### config.mk
export PLATFORM = ihp-sg13g2
export DESIGN_NAME = exception_sequencer
export DESIGN_NICKNAME = d
export VERILOG_FILES = /design/src/rtl/cpu_ctrl_pkg.sv /design/src/rtl/ex_priority_enc.sv /design/src/rtl/exception_sequencer.sv
export SDC_FILE = /design/constraint.sdc
export NUM_CORES = 1
export LEC_CHECK = 0
export BUFFER_PORTS_ARGS = -buffer_cell sg13g2_buf_2
export CAP_MARGIN = 0
export CELL_PAD_IN_SITES_DETAIL_PLACEMENT = 1
export CELL_PAD_IN_SITES_GLOBAL_PLACEMENT = 2
export CORE_AREA = 20 20 83 86
export CTS_CLUSTER_DIAMETER = 120
export DETAILED_ROUTE_END_ITERATION = 6
export DIE_AREA = 0 0 103 106
export GPL_ROUTABILITY_DRIVEN = 0
export PLACE_DENSITY = 0.83
export SKIP_LAST_GASP = 1
export SYNTH_ARGS = -nofsm -noshare
export SYNTH_HDL_FRONTEND = slang
export SYNTH_SLANG_ARGS = --single-unit
### constraint.sdc
create_clock -name CLK -period 1.91 [get_ports CLK]
set_input_delay 0.573 -clock CLK [delete_from_list [all_inputs] [get_ports CLK]]
set_output_delay 0.573 -clock CLK [all_outputs]
set_load 0.01 [all_outputs]
### src/rtl/cpu_ctrl_pkg.sv
// Shared control-path definitions: exception cause codes, exception FSM
// state encoding and the default location of the source-enable mask bits.
package cpu_ctrl_pkg;

   localparam int EX_INPUT      = 0;
   localparam int EX_OVFL       = 1;
   localparam int EX_ACCINV     = 2;
   localparam int EX_MISALIGN   = 3;

   localparam int MASK_BASE_DEF = 4;

   typedef enum logic [2:0] {
      IDLE   = 3'd0,
      EX_B   = 3'd1,
      EX_PC  = 3'd2,
      EX_ALU = 3'd3,
      EX_WB  = 3'd4,
      HALT   = 3'd5
   } exState_t;

endpackage

### src/rtl/ex_priority_enc.sv
// Lowest-index-wins encoder: reports whether any request is set, the
// winning index and the winner as a one-hot vector.
module ex_priority_enc #(
   parameter int N = 4,
   parameter int W = 2
) (
   input  logic [N-1:0] reqVec,
   output logic         anyValid,
   output logic [W-1:0] index,
   output logic [N-1:0] oneHot
);

   // Scan from the top down so the lowest set bit is the last one written.
   always_comb begin
      anyValid = |reqVec;
      index    = '0;
      oneHot   = '0;
      for (int i = N - 1; i >= 0; i--) begin
         if (reqVec[i]) begin
            index     = W'(i);
            oneHot    = '0;
            oneHot[i] = 1'b1;
         end
      end
   end

endmodule

### src/rtl/exception_sequencer.sv
// Exception/interrupt unit for the multicycle control path. Picks a cause
// from the sync faults and pending async requests, then walks the entry
// micro-sequence (save B, vector PC, handler ALU, writeback) one step per
// cycle while the main controller is held.
import cpu_ctrl_pkg::*;

module exception_sequencer #(
   parameter int               N_SRC     = 4,
   parameter int               CAUSE_W   = 2,
   parameter int               SR_W      = 16,
   parameter int               MASK_BASE = MASK_BASE_DEF,
   parameter logic [N_SRC-1:0] SYNC_MASK = 4'b1110
) (
   input  logic               CLK,
   input  logic               Reset_n,
   input  logic [N_SRC-1:0]   SrcReq,
   input  logic               FaultCheck,
   input  logic               Boundary,
   input  logic               ExReturn,
   input  logic [SR_W-1:0]    Status,
   output logic               ExActive,
   output logic               ExDismiss,
   output logic               ExDone,
   output logic [CAUSE_W-1:0] ExType,
   output logic               StepB,
   output logic               StepPC,
   output logic               StepALU,
   output logic               StepWB,
   output logic               KernelMode,
   output logic               Halted
);

   exState_t             state, stateNext;
   logic [N_SRC-1:0]     pending, enable;
   logic [N_SRC-1:0]     syncVec, asyncVec, syncOneHot, asyncOneHot;
   logic                 syncAny, asyncAny;
   logic [CAUSE_W-1:0]   syncIdx, asyncIdx;
   logic                 take, takeAsync;
   logic                 unusedStatus;

   // Only the mask field of the status register matters here; the rest
   // belongs to other units.
   assign unusedStatus = &{1'b0, Status};

   // Pull the per-source enable bits out of the status register.
   always_comb begin
      enable = '0;
      for (int i = 0; i < N_SRC; i++) enable[i] = Status[MASK_BASE + i];
   end

   // Sync faults only count while the controller is in a fault-capable
   // state; the winner is chosen before the mask so a masked low-index
   // fault is dismissed rather than letting a higher one through.
   assign syncVec  = SrcReq & SYNC_MASK & {N_SRC{FaultCheck}};
   assign asyncVec = pending & enable & ~SYNC_MASK;

   ex_priority_enc #(.N(N_SRC), .W(CAUSE_W)) uSyncEnc (
      .reqVec(syncVec), .anyValid(syncAny), .index(syncIdx), .oneHot(syncOneHot)
   );

   ex_priority_enc #(.N(N_SRC), .W(CAUSE_W)) uAsyncEnc (
      .reqVec(asyncVec), .anyValid(asyncAny), .index(asyncIdx), .oneHot(asyncOneHot)
   );

   // Next-state and take decision; sync faults pre-empt async requests, and
   // a return-from-exception defers an async take to the next boundary.
   always_comb begin
      stateNext = state;
      ExDismiss = 1'b0;
      take      = 1'b0;
      takeAsync = 1'b0;
      case (state)
         IDLE: begin
            if (syncAny) begin
               if (|(syncOneHot & enable)) begin
                  take      = 1'b1;
                  stateNext = KernelMode ? HALT : EX_B;
               end else begin
                  ExDismiss = 1'b1;
               end
            end else if (Boundary && asyncAny && !KernelMode && !ExReturn) begin
               take      = 1'b1;
               takeAsync = 1'b1;
               stateNext = EX_B;
            end
         end
         EX_B:    stateNext = EX_PC;
         EX_PC:   stateNext = EX_ALU;
         EX_ALU:  stateNext = EX_WB;
         EX_WB:   stateNext = IDLE;
         HALT:    stateNext = HALT;
         default: stateNext = IDLE;
      endcase
   end

   // Sequencer state register.
   always_ff @(posedge CLK or negedge Reset_n) begin
      if (!Reset_n) state <= IDLE;
      else          state <= stateNext;
   end

   // Async requests stay pending until they are actually taken.
   always_ff @(posedge CLK or negedge Reset_n) begin
      if (!Reset_n) pending <= '0;
      else          pending <= (pending & ~(takeAsync ? asyncOneHot : '0))
                               | (SrcReq & ~SYNC_MASK);
   end

   // Cause is captured on the take edge and held until the next take.
   always_ff @(posedge CLK or negedge Reset_n) begin
      if (!Reset_n)  ExType <= '0;
      else if (take) ExType <= syncAny ? syncIdx : asyncIdx;
   end

   // Kernel mode is entered with the sequence and left on return from IDLE.
   always_ff @(posedge CLK or negedge Reset_n) begin
      if (!Reset_n)                       KernelMode <= 1'b0;
      else if (take && stateNext == EX_B) KernelMode <= 1'b1;
      else if (state == IDLE && ExReturn) KernelMode <= 1'b0;
   end

   assign StepB    = (state == EX_B);
   assign StepPC   = (state == EX_PC);
   assign StepALU  = (state == EX_ALU);
   assign StepWB   = (state == EX_WB);
   assign ExDone   = (state == EX_WB);
   assign Halted   = (state == HALT);
   assign ExActive = (state != IDLE);

endmodule

# Yosys cells after proc, flatten, opt, wreduce, memory -nomap -nowiden
# Index checks and enable logic that the tools add are counted.
[word_totals] regBits=10 input_bits=25 out_inout_bits=11
[op_classes] eq_ne=6 n_mux=27 bitwise=6 reduce_logical=12
[op_table] cell="4-bit 2-to-1 mux" n=5
[op_table] cell="3-bit case mux with 5 select lines" n=1
[op_table] cell="4-bit bitwise AND" n=3
[op_table] cell="1-bit 2-to-1 mux" n=12
[op_table] cell="3-bit 2-to-1 mux" n=4
[op_table] cell="2-bit 2-to-1 mux" n=5
[op_table] cell="4-bit OR reduction" n=2
[op_table] cell="3-bit by 1-bit equality test with 1-bit output, second input constant" n=2
[op_table] cell="3-bit by 2-bit equality test with 1-bit output, second input constant" n=2
[op_table] cell="3-bit equality test, second input constant" n=2
[op_table] cell="1-bit logical AND" n=5
[op_table] cell="4-bit inverter" n=1
[op_table] cell="4-bit by 1-bit bitwise OR with 4-bit output" n=1
[op_table] cell="3-bit logical NOT" n=1
[op_table] cell="3-bit nonzero test" n=1
[op_table] cell="1-bit logical NOT" n=2
[op_table] cell="2-bit nonzero test" n=1
[op_table] cell="1-bit bitwise AND" n=1

# Longest topological paths before layout
# Gate-level depths: netlist of run 1.
[depth] word_depth=13 mapped_depth=5 mapped_depth_nobuf=5

# Hierarchy
# A second synthesis of run 1 with hierarchy kept.
[unflattened] cells_unflattened=75 area_unflattened_um2=992.4
[by_module_without_submodules] mod="exception_sequencer" n_inst=1 cells_per_inst=51 area_per_inst_um2=785.5 seq_area_each_um2=342.9
[by_module_without_submodules] mod="ex_priority_enc" n_inst=2 cells_per_inst=12 area_per_inst_um2=103.4 seq_area_each_um2=0.0

# Worst setup path after synthesis of run 1
# Ideal clock, no wire load.
[synth_timing] kind="input to output" start="input port FaultCheck" end="output port ExDismiss" arrival_ns=0.938 t_required_ns=1.337 path_slack_ns=0.399 path_stages=3 path_buffers=0 path_cell_list="nor2b_1 > a221oi_1 > and2_1"
[synth_via] elab_chain_cells=10
[synth_lines] element="start: declaration" line_no="exception_sequencer.sv:17" source="input logic FaultCheck,"
[synth_lines] element="4-bit bitwise AND *" line_no="exception_sequencer.sv:54" source="assign syncVec = SrcReq & SYNC_MASK & {N_SRC{FaultCheck}};"
[synth_lines] element="4-bit 2-to-1 mux (4 in series)" line_no="ex_priority_enc.sv:19" source="if (reqVec[i]) begin"
[synth_lines] element="4-bit bitwise AND" line_no="exception_sequencer.sv:75" source="if (|(syncOneHot & enable)) begin"
[synth_lines] element="4-bit OR reduction" line_no="exception_sequencer.sv:75"
[synth_lines] element="1-bit 2-to-1 mux" line_no="exception_sequencer.sv:75"
[synth_lines] element="1-bit 2-to-1 mux *" line_no="exception_sequencer.sv:74" source="if (syncAny) begin"
[synth_lines] element="1-bit 2-to-1 mux *" line_no="exception_sequencer.sv:72" source="case (state)"
[synth_lines] element="end: declaration" line_no="exception_sequencer.sv:22" source="output logic ExDismiss,"
# Mark *: on every way between the ends. The rest lies on a longest branch, timed or not.

# Final worst setup path of run 1
# Ends and elaborated chain as after synthesis.

==> results by stage, run 1 <==
Timing:
- The max-fanout violation count is 0.
- At the pin with the least slew margin, the transition time is 0.355 ns.
- Derived from the worst setup path, the maximum achievable clock frequency is 583 MHz.
- The remaining max-slew budget at the tightest pin is 85.8%.
- Setup repair after global routing left no endpoint under its margin.
- The final-report max-slew violation count is 0.
- The number of hold-slack violations in the final timing report was 0.
- The post-route worst hold slack is 0.315 ns.
- In the finished design, the share of the clock period the worst path needs comes to 89.8%.
- The clock period could shrink to 1.71 ns.
- The count of final setup violators is 0.
- The largest clock skew in the final design is 0.00506 ns.
- The setup TNS is 0 ns.

Floorplanning:
- The number of I/O pins is 36.
- The core region area is approximately 3800 um2.
- The inserted tap cell count is 0.
- The initial standard-cell utilization of the core is 21.8%.
- The floorplan step defined a die boundary enclosing roughly 11,000 um2.
- The die extent in x is 103 um.
- The number of rows in the core area is 16.
- The vertical die dimension is 106 um.

Route:
- After detailed routing, the total wire length is around 2000 um.
- The number of DRC markers after the initial detailed-route iteration is 6.
- In the routed design, unresolved DRC markers number 0.
- The total number of vias is 440.
- The first-pass iteration count of the detailed router is 4.
- The per-cell routed wire length is 24.9 um.
- The via density per instance is around 5.4.
- The residual antenna-violating net count after detailed routing is 0.

Logic synthesis:
- Synthesis produced a netlist with a net count of between 80 and 90.
- The cell taking the most area after synthesis is dfrbpq_1.
- After synthesis, the cell types taking the most area are dfrbpq_1, nand2b_1, inv_1.
- After synthesis, flip-flops and latches occupy approximately two fifths of the total area.
- The prevailing post-synth register cell is dfrbpq_1.
- Averaged over all synthesized cells, the footprint is 14.7 um2.
- The register bit count reported by yosys is 7.
- The total number of yosys warnings is 1.
- In this run the cell area of the synthesized design comes to 824 um2.
- The share of synthesized area in the top cell type comes to 41.6%.
- The count of cell types in the netlist is 22.
- Synthesis produced 56 cells.

Place:
- The number of I/O port buffers is 23.
- The number of placed instances, taps included, is between 70 and 80.
- Detailed placement finished with a half-perimeter wire length of ~1700 um.
- The instance area after placement is 1030 um2.

Clock network:
- After clock tree synthesis, the clock-pin slew on the worst setup and hold paths is about 0.05 ns.
- The clock insertion delay at the later pin of the skew report is 0.15 ns.
- The buffer depth of the longest clock path is 2.
- The number of H-tree branching levels is 1.
- The library cell used as clock root buffer is buf_2.
- The number of buffers added to fix hold violations after cts is 0.
- The CTS tree is built.
- The TritonCTS buffer count is 3.
- The number of sinks driven by the clock tree is 7.
- The post-cts repair resize count is 0.
- The post-CTS setup repair buffer count is 0.

Cells and area:
- The post-synthesis to final-layout area growth is 28.4%.
- The total non-filler cell area in the finished layout is around 1100 um2.
- The filler-free cell count of the finished design is 82.
- The share of layout cells above drive strength 1 is between 30% and 40%.
- The number of inserted diodes is 0.
- The number of nets in the final layout is about 110.

Worst setup path:
- STA classifies the critical path startpoint as an input pin.
- The largest stage delay on the critical path is 0.19 ns.
- The worst reg2reg path startpoint is KernelMode.
- The dominant delay contributor by cell family on the critical path is simple AND/OR/NAND/NOR gates.
- The endpoint of the worst register-to-register path is KernelMode.
- The worst reg-to-reg setup slack is 0.80 ns.
- The data required time at the worst endpoint is roughly 1.3 ns.
- The number of cells on the worst reg-to-reg path is 5.
- STA classifies the critical path endpoint as an output pin.
- In this run the worst path has a maximum fanout of 5.
- The cell that appears most often on the critical path is buf_2.
- The category of the critical setup timing path is input pin to output pin.
- The data arrival time of the critical path is 1.14 ns.
- Among all stages on the critical path, the largest delay is contributed by a221oi_1.
- The buffer and inverter count on the worst path is 2.
- The signal on the critical path passes through buf_2 > nor2b_1 > a221oi_1 > and2_1 > buf_2.

Min path:
- The worst hold path depth is 2.
- The path with the worst hold slack has its endpoint at pending[0].
- The path category of the worst min-delay check is flip-flop to flip-flop.
- The worst hold path begins at pending[0].

Run status:
- The run finished with clean final reports.

Pwr:
- The maximum VDD drop is around 1.9 mV.
- The total power is slightly below 0.6 mW.
- For this design the ratio of total power to cell area is 552 nW/um2.
- The total leakage power is about 160 nW.

Global route:
- Global routing finished with a remaining overflow of 0.
- The via count of the first global-routing pass is approximately 500.
- Entering global routing, the biggest net connects 8 pins.
- The number of antenna violations at the first check in global routing came to 0.
- The first global-routing pass estimated 3240 um of wire.
- Global routing used 2.78% of the available tracks across all layers.

Flow run:
- Across the run, the number of max-cap violations was 0.
## registers in the layout, summed over array words and instances (netlist names)
name / count
ExType: 2
KernelMode: 1
pending: 1
state: 3
## placed cells by master (no fill, tap or decap)
cell	count
a22oi_1	1
a21o_1	1
a21oi_1	2
nor4_1	2
o21ai_1	4
nand2b_1	6
nor2b_1	2
mux2_1	2
or3_1	1
xor2_1	1
and3_1	3
nand3b_1	1
buf_2	26
inv_1	8
nor2_2	2
nor3_1	1
and2_1	3
dfrbpq_1	7
nand4_1	1
nor2_1	5
a221oi_1	2
or3_2	1
## power breakdown
part	internal (mW)	switching [mW]	total [mW]
combinational	0.108	0.103	0.211
clock	0.0326	0.0360	0.0688
sequential	0.269	0.0349	0.304
total	0.410	0.173	0.584
## how the worst max path moves through the flow
stage | start | to | slack, ns | cells past startpoint
2_1_floorplan | FaultCheck | ExDismiss | 0.40 | 3
3_3_place_gp | FaultCheck | ExDismiss | 0.19 | 5
3_5_place_dp | FaultCheck | ExDismiss | 0.18 | 5
4_1_cts | FaultCheck | ExDismiss | 0.18 | 5
5_1_grt | FaultCheck | ExDismiss | 0.12 | 5
6_report | FaultCheck | ExDismiss | 0.20 | 5
## per-stage QoR
step / utilization (%) / worst slack, ns
floorplan: - / 0.399
global placement: 27.2 / 0.187
detailed placement: 27.2 / 0.183
CTS: 28.0 / 0.184
global route: 28.0 / 0.124
finish: 28.0 / 0.195
## cell families (layout without fill, tap and decap cells)
family                 after synthesis  in the layout  share of synthesized area, %
buffers and inverters                8             34                          5.51
multiplexers                         2              2                          4.41
AND/OR/NAND/NOR                     28             28                          33.7
XOR/XNOR                             1              1                          1.76
flip-flops                           7              7                          41.6
AO/OA/AOI/OAI                       10             10                          13.0
## metal layers
layer	GRT usage [%]	routed length [um]
Metal2	7.17	1110
Metal3	4.38	928
Metal4	0	1
Metal5	0	0
## synth_stat cells (2+ instances only)
cell / number
a21oi_1: 2
a221oi_1: 2
and2_1: 3
and3_1: 3
dfrbpq_1: 7
inv_1: 7
mux2_1: 2
nand2b_1: 6
nor2_1: 5
nor2_2: 2
nor2b_1: 2
nor4_1: 2
o21ai_1: 4
## area by class of cell
| type | count | area (um2) |
|---|---|---|
| multi-input combinational | 41 | 435 |
| clock buffer | 3 | 27.2 |
| sequential | 7 | 343 |
| timing repair buffer | 23 | 209 |
| inverter | 7 | 38.1 |
| fill | 296 | 2720 |
| clock inverter | 1 | 5.44 |
## worst min-delay path, stage by stage (launching register included)
cell,delay (ns)
dfrbpq_1,0.19
o21ai_1,0.04
nand2b_1,0.05
Power figures use the tool's default switching activity.
==> run 2, diff against run 1 <==
Clock period 1.91 ns to 1.7 ns, I/O delays scaled along.
==> run 2 against run 1 <==
Against the previous run:
- via count grew 3.6%
- power grew 13%
- final area grew 0.69%
- clock-buffer cell count is the same
- hold slack gained 0.00065 ns
- die area is the same
- critical path depth is the same
- global-route usage grew 0.058 points
- clock power grew 12%
- routed wire length grew 1.9%
- core utilization grew 0.19 points
- critical endpoint unchanged
- largest power group unchanged
==> results by stage, run 2 (synthesis gave the netlist of run 1 again) <==
Worst setup path:
- The highest fanout seen on the critical path came to 5 (unchanged).
- The path depth of the worst reg2reg path is 5 (unchanged).
- The critical path in this run is classified as input pin to output pin.
- The worst reg-to-reg setup slack was 0.64 ns (-0.16 ns).
- The data arrival time of the critical path is 1.09 ns (-0.05 ns).
- The worst register-to-register path begins at state[0].
- The worst setup path is captured at an output pin.
- The data required time at the worst endpoint is 1.19 ns (-0.15 ns).
- The category of the worst setup path launch point is an input pin.
- The endpoint identified for the worst register-to-register timing path is ExType[0].

Clock network:
- The clock insertion delay at the later pin of the skew report is 0.15 ns (about the same).
- The buffer depth of the longest clock path came to 2 (unchanged).
- The number of buffers added to fix hold violations after cts is 0 (unchanged).
- The number of H-tree branching levels is 1 (unchanged).
- Clock tree synthesis selected as its root buffer the cell buf_2.
- The number of sinks driven by the clock tree is 7 (unchanged).
- The clock transition at the registers of the reported paths is 0.05 ns (about the same).
- The post-cts repair resize count was 0 (unchanged).
- The post-CTS setup repair buffer count is 0 (unchanged).
- The TritonCTS buffer count is 3 (unchanged).
- TritonCTS built the clock tree.

Cells and area:
- The area of the multi-input gates is 435 um2 (unchanged).
- The core utilization of the finished layout is 28.2% (+0.19 points).
- Leaving out fill and tap cells, the most frequent cells in the layout are buf_2, inv_1, dfrbpq_1.
- From synthesis to final layout, the design area changed by 29.3%.
- The layout filler cell count is 297 (+0.34%).
- The number of nets in the final layout is 109 (+0.93%).
- The flip-flop count of the largest register, all copies and words added is 3 (unchanged).
- The storage element area came to 343 um2 (unchanged).
- The total non-filler cell area in the finished layout came to 1070 um2 (+0.69%).
- The number of inserted diodes is 0 (unchanged).
- The register with the most flip-flops is state.
- The largest registers in the layout are state (3), ExType (2).
- The leading cell type in the layout, fill and taps excluded is buf_2.
- The share of layout cells above drive strength 1 came to 34.9% (-0.43 points).

Route:
- The highest routing layer actually used is Metal4.
- The first-pass iteration count of the detailed router is 4 (unchanged).
- The total number of vias was 456 (+3.6%).
- The routed wire length is 2080 um (+1.9%).
- The number of DRC markers after the initial detailed-route iteration came to 24 (+18).
- The per-cell routed wire length is 25.1 um (+0.68%).
- The via density per instance is 5.49 (+2.4%).
- The Metal2 wire length is 1130 um (+1.6%).
- The Metal3 wirelength from detailed routing is 945 um (+1.8%).
- The routed length on Metal4 came to 5 um (+400%).
- The residual antenna-violating net count after detailed routing is 0 (unchanged).
- The total DRC errors in the routed layout is 0 (unchanged).

Timing:
- The shortest clock period the worst path allows after layout is 1.60 ns.
- Based on the critical path, the design can be clocked at up to 624 MHz.
- The max-fanout violation count is 0 (unchanged).
- The final-report max-slew violation count is 0 (unchanged).
- Setup repair after global routing left no endpoint under its margin.
- The number of hold-slack violations in the final timing report was 0 (unchanged).
- The remaining max-slew budget at the tightest pin is 91.3% (+5.5 points).
- The transition time at the pin with the least slew margin was 0.217 ns (-0.138 ns).
- The count of final setup violators is 0 (unchanged).
- The largest clock skew in the final design is 0.00535 ns (+0.000292 ns).
- The share of the cycle needed by the critical path after routing is a little over nine tenths.
- The setup TNS is 0 ns (unchanged).

Floorplanning:
- The core region area was 3770 um2 (unchanged).
- The number of rows in the core area came to 16 (unchanged).
- The vertical die dimension is 106 um (unchanged).
- The number of I/O pins is 36 (unchanged).
- The initial standard-cell utilization of the core is 21.8% (unchanged).
- The area of the die came to 10,900 um2 (unchanged).
- The die extent in x came to 103 um (unchanged).
- The inserted tap cell count was 0 (unchanged).

Flow run:
- The max-capacitance violation count is 0 (unchanged).

Place:
- The instance area after placement is 1030 um2 (+0.71%).
- The estimated wirelength of the detail-placed design is 1760 um (+1.5%).
- The number of I/O port buffers is 23 (unchanged).

Pwr:
- The total leakage power is 164 nW (-0.41%).
- The maximum VDD drop is 4.32 mV (+120%).
- The power density normalized to cell area is 621 nW/um2 (+12%).

Global route:
- The wire length of the first global-routing pass is 3300 um (+1.8%).
- The global routing usage summed across all routing layers was 2.84% (+0.058 points).
- The via count of the first global-routing pass was 526 (+3.3%).
- The pin count of the biggest net entering global routing came to 8 (unchanged).
- The number of antenna violations at the first check in global routing was 0 (unchanged).
- The final global-route overflow total came to 0 (unchanged).

Min path:
- The end of the worst hold path is pending[0].
- The worst hold path depth is 2 (unchanged).
- The path category of the worst min-delay check is flip-flop to flip-flop.
- In this run the most critical hold path is launched from pending[0].

Run status:
- The flow ran to the end, and the final reports show no timing, DRC or antenna violations.
[run 2: cell type report]
cell class	instances	area share, %
Clock buffer	3	2.56
Timing Repair Buffer	24	20.3
Inverter	7	3.58
Multi-Input combinational cell	41	40.9
Clock inverter	1	0.511
Sequential cell	7	32.2
[run 2: per-layer routing]
layer,up-vias,track usage [%]
Metal1,250,-
Metal2,204,7.08
Metal3,2,4.64
Metal4,0,0
Metal5,-,0
[run 2: critical path, stage by stage]
cell and delay (ns):
buf_2 0.08, nor2b_1 0.09, a221oi_1 0.20, and2_1 0.13
buf_2 0.09
[run 2: worst max-delay path by stage]
stage	startpoint	end	slack, ns	cells after the start
global placement	FaultCheck	ExDismiss	0.10	5
floorplan	FaultCheck	ExDismiss	0.32	3
detailed placement	FaultCheck	ExDismiss	0.10	5
finish	FaultCheck	ExDismiss	0.1	5
CTS	FaultCheck	ExDismiss	0.1	5
global route	FaultCheck	ExDismiss	0.04	5
[run 2: report_power, final]
part | switching, mW | internal (mW)
Clock | 0.0403 | 0.0366
Sequential | 0.0419 | 0.303
Combinational | 0.116 | 0.123
Total | 0.199 | 0.462
[run 2: per-stage QoR]
stage | cells | hold WS (ns) | power (mW) | setup slack [ns]
floorplan | 56 | 0.277 | 0.477 | 0.315
global placement | 79 | 0.292 | 0.583 | 0.102
detailed placement | 79 | 0.299 | 0.591 | 0.101
CTS | 83 | 0.315 | 0.670 | 0.0981
global route | 83 | 0.344 | 0.708 | 0.0395
finish | 83 | 0.316 | 0.661 | 0.0985
==> run 3, diff against run 2 <==
Settings changed: BUFFER_PORTS_ARGS -buffer_cell sg13g2_buf_2 to default, DONT_BUFFER_PORTS from default to 1, PLACE_DENSITY 0.83 to 0.63.
==> run 3 against run 2 <==
Against the previous run:
- sequential power increased by 3%
- worst setup slack gained 0.15 ns
- final cell count shrank 29%
- register-to-register slack got worse by 0.13 ns
- routed wire length shrank 5.9%
- critical path depth shrank 2
- hold slack got worse by 0.0051 ns
- power fell by 11%
- combinational power shrank 33%
- critical endpoint unchanged
==> results by stage, run 3 (synthesis gave the netlist of run 1 again) <==
Run status:
- The flow ran to the end, and the final reports show no timing, DRC or antenna violations.

Clock network:
- The clock transition at the registers of the reported paths is 0.05 ns (about the same).
- The post-CTS setup repair buffer count is 0 (unchanged).
- The number of buffers added to fix hold violations after cts was 0 (unchanged).
- The number of sinks driven by the clock tree is 7 (unchanged).
- The number of H-tree branching levels is 1 (unchanged).
- The TritonCTS buffer count is 3 (unchanged).
- The clock insertion delay at the later pin of the skew report is 0.15 ns (about the same).
- The CTS tree is built.
- The post-cts repair resize count is 0 (unchanged).
- The buffer depth of the longest clock path is 2 (unchanged).
- The root buffer cell chosen for the clock tree is buf_2.

Global route:
- The final global-route overflow total is 0 (unchanged).
- The pin count of the biggest net entering global routing is 8 (unchanged).
- The global routing usage summed across all routing layers is 2.60% (-0.24 points).
- The number of antenna violations at the first check in global routing is 0 (unchanged).
- The wire length of the first global-routing pass is 3010 um (-8.7%).
- The via count of the first global-routing pass is 447 (-15%).

Floorplanning:
- The number of I/O pins is 36 (unchanged).
- The area of the die was 10,900 um2 (unchanged).
- The core region area came to 3770 um2 (unchanged).
- The initial standard-cell utilization of the core is 21.8% (unchanged).
- The number of rows in the core area was 16 (unchanged).
- The die extent in x is 103 um (unchanged).
- The inserted tap cell count was 0 (unchanged).
- The vertical die dimension was 106 um (unchanged).

Route:
- The total number of vias is 376 (-18%).
- The number of DRC markers after the initial detailed-route iteration is 15 (-38%).
- The total DRC errors in the routed layout is 0 (unchanged).
- The via density per instance was 6.37 (+16%).
- The residual antenna-violating net count after detailed routing came to 0 (unchanged).
- The per-cell routed wire length is 33.2 um (+32%).
- The routed wire length came to 1960 um (-5.9%).
- The first-pass iteration count of the detailed router is 4 (unchanged).

Timing:
- The upper clock frequency limit was 691 MHz (+11%).
- The setup TNS was 0 ns (unchanged).
- The transition time at the pin with the least slew margin is 0.376 ns (+0.159 ns).
- The shortest clock period the worst path allows after layout is 1.45 ns (-0.153 ns).
- The post-route worst hold slack is 0.311 ns (-0.00512 ns).
- The final-report max-slew violation count is 0 (unchanged).
- The remaining max-slew budget at the tightest pin came to 85.0% (-6.3 points).
- The max-fanout violation count is 0 (unchanged).
- The count of final setup violators is 0 (unchanged).
- The largest clock skew in the final design came to 0.00498 ns (-0.000368 ns).
- The share of the cycle needed by the critical path after routing came to 85.2% (-9.0 points).
- The number of hold-slack violations in the final timing report came to 0 (unchanged).
- Setup repair after global routing left no endpoint under its margin.

Place:
- The number of I/O port buffers is 0 (-100%).
- The estimated wirelength of the detail-placed design is 1640 um (-6.8%).
- The instance area after placement is 816 um2 (-21%).
- The number of cells after detailed placement came to 55 (-30%).

Pwr:
- The maximum VDD drop was 1.88 mV (-57%).
- The total power is 0.590 mW (-11%).
- The total leakage power came to 178 nW (+8.6%).
- The power density normalized to cell area is 695 nW/um2 (+12%).

Cells and area:
- In the layout the commonest cells are inv_1, dfrbpq_1, nand2b_1.
- The total non-filler cell area in the finished layout was 849 um2 (-20%).
- The post-synthesis to final-layout area growth is 3.08%.
- The number of nets in the final layout was 85 (-22%).
- In the final layout, the registers with the most flip-flops are state (3), ExType (2).
- The number of inserted diodes is 0 (unchanged).
- The flip-flop count of the largest register, all copies and words added came to 3 (unchanged).
- The register with the most flip-flops is state.
- The leading cell type in the layout, fill and taps excluded is inv_1.
- The share of layout cells above drive strength 1 is 10.2% (-25 points).
- The filler-free cell count of the finished design was 59 (-29%).

Worst setup path:
- The worst setup path is launched from an input pin.
- The highest fanout seen on the critical path is 5 (unchanged).
- The data required time at the worst endpoint came to 1.19 ns (about the same).
- The path depth of the worst reg2reg path came to 4 (-1).
- The last element of the critical path is ExDismiss.
- The worst reg2reg path startpoint is state[0].
- The worst reg-to-reg setup slack came to 0.51 ns (-0.13 ns).
- The worst setup path is captured at an output pin.
- The worst register-to-register path ends at ExType[1].
- The data arrival time of the critical path was 0.94 ns (-0.15 ns).
- The category of the critical setup timing path is input pin to output pin.
- In this run the worst setup path begins at FaultCheck.

Flow run:
- The max-capacitance violation count was 0 (unchanged).

Min path:
- The path category of the worst min-delay check is flip-flop to flip-flop.
run 3: cell count changes in the layout (fill, tap and decap cells not counted), sizes merged:
cell,delta
buf,-24
run 3: worst min-delay path by stage:
stage	endpoint	slack, ns	cells after the start	from
2_1_floorplan	pending[0]	0.28	2	pending[0]
5_1_grt	pending[0]	0.34	2	pending[0]
6_report	pending[0]	0.31	2	pending[0]
3_3_place_gp	pending[0]	0.29	2	pending[0]
4_1_cts	pending[0]	0.31	2	pending[0]
3_5_place_dp	pending[0]	0.30	2	pending[0]
run 3: metal layers:
layer   global-route usage (%)  share of wire [%]  routed length (um)  vias up
Metal5                       0                  0                   0        -
Metal2                    6.57                 53                1040      171
Metal3                    4.18                 46                 907        2
Metal1                       -                  -                   -      203
Metal4                       0               0.66                  13        0
run 3: cell type report:
cell class	count	area (um2)
inverter	7	38.1
clock inverter	1	5.44
clock buffer	3	27.2
multi-input combinational	41	435
fill	292	2920
sequential	7	343
run 3: critical path, stage by stage:
cell and delay, ns:
nor2b_1 0.07, a221oi_1 0.20, and2_1 0.16
run 3: metrics by stage:
step / setup slack [ns] / util (%)
floorplan: 0.315 / -
global placement: 0.223 / 21.6
detailed placement: 0.192 / 21.6
CTS: 0.233 / 22.5
global route: 0.184 / 22.5
finish: 0.252 / 22.5
run 3: power breakdown:
part	internal (mW)	switching, mW	total [mW]
Clock	0.0366	0.0394	0.0762
Sequential	0.303	0.0508	0.354
Combinational	0.0722	0.0875	0.160
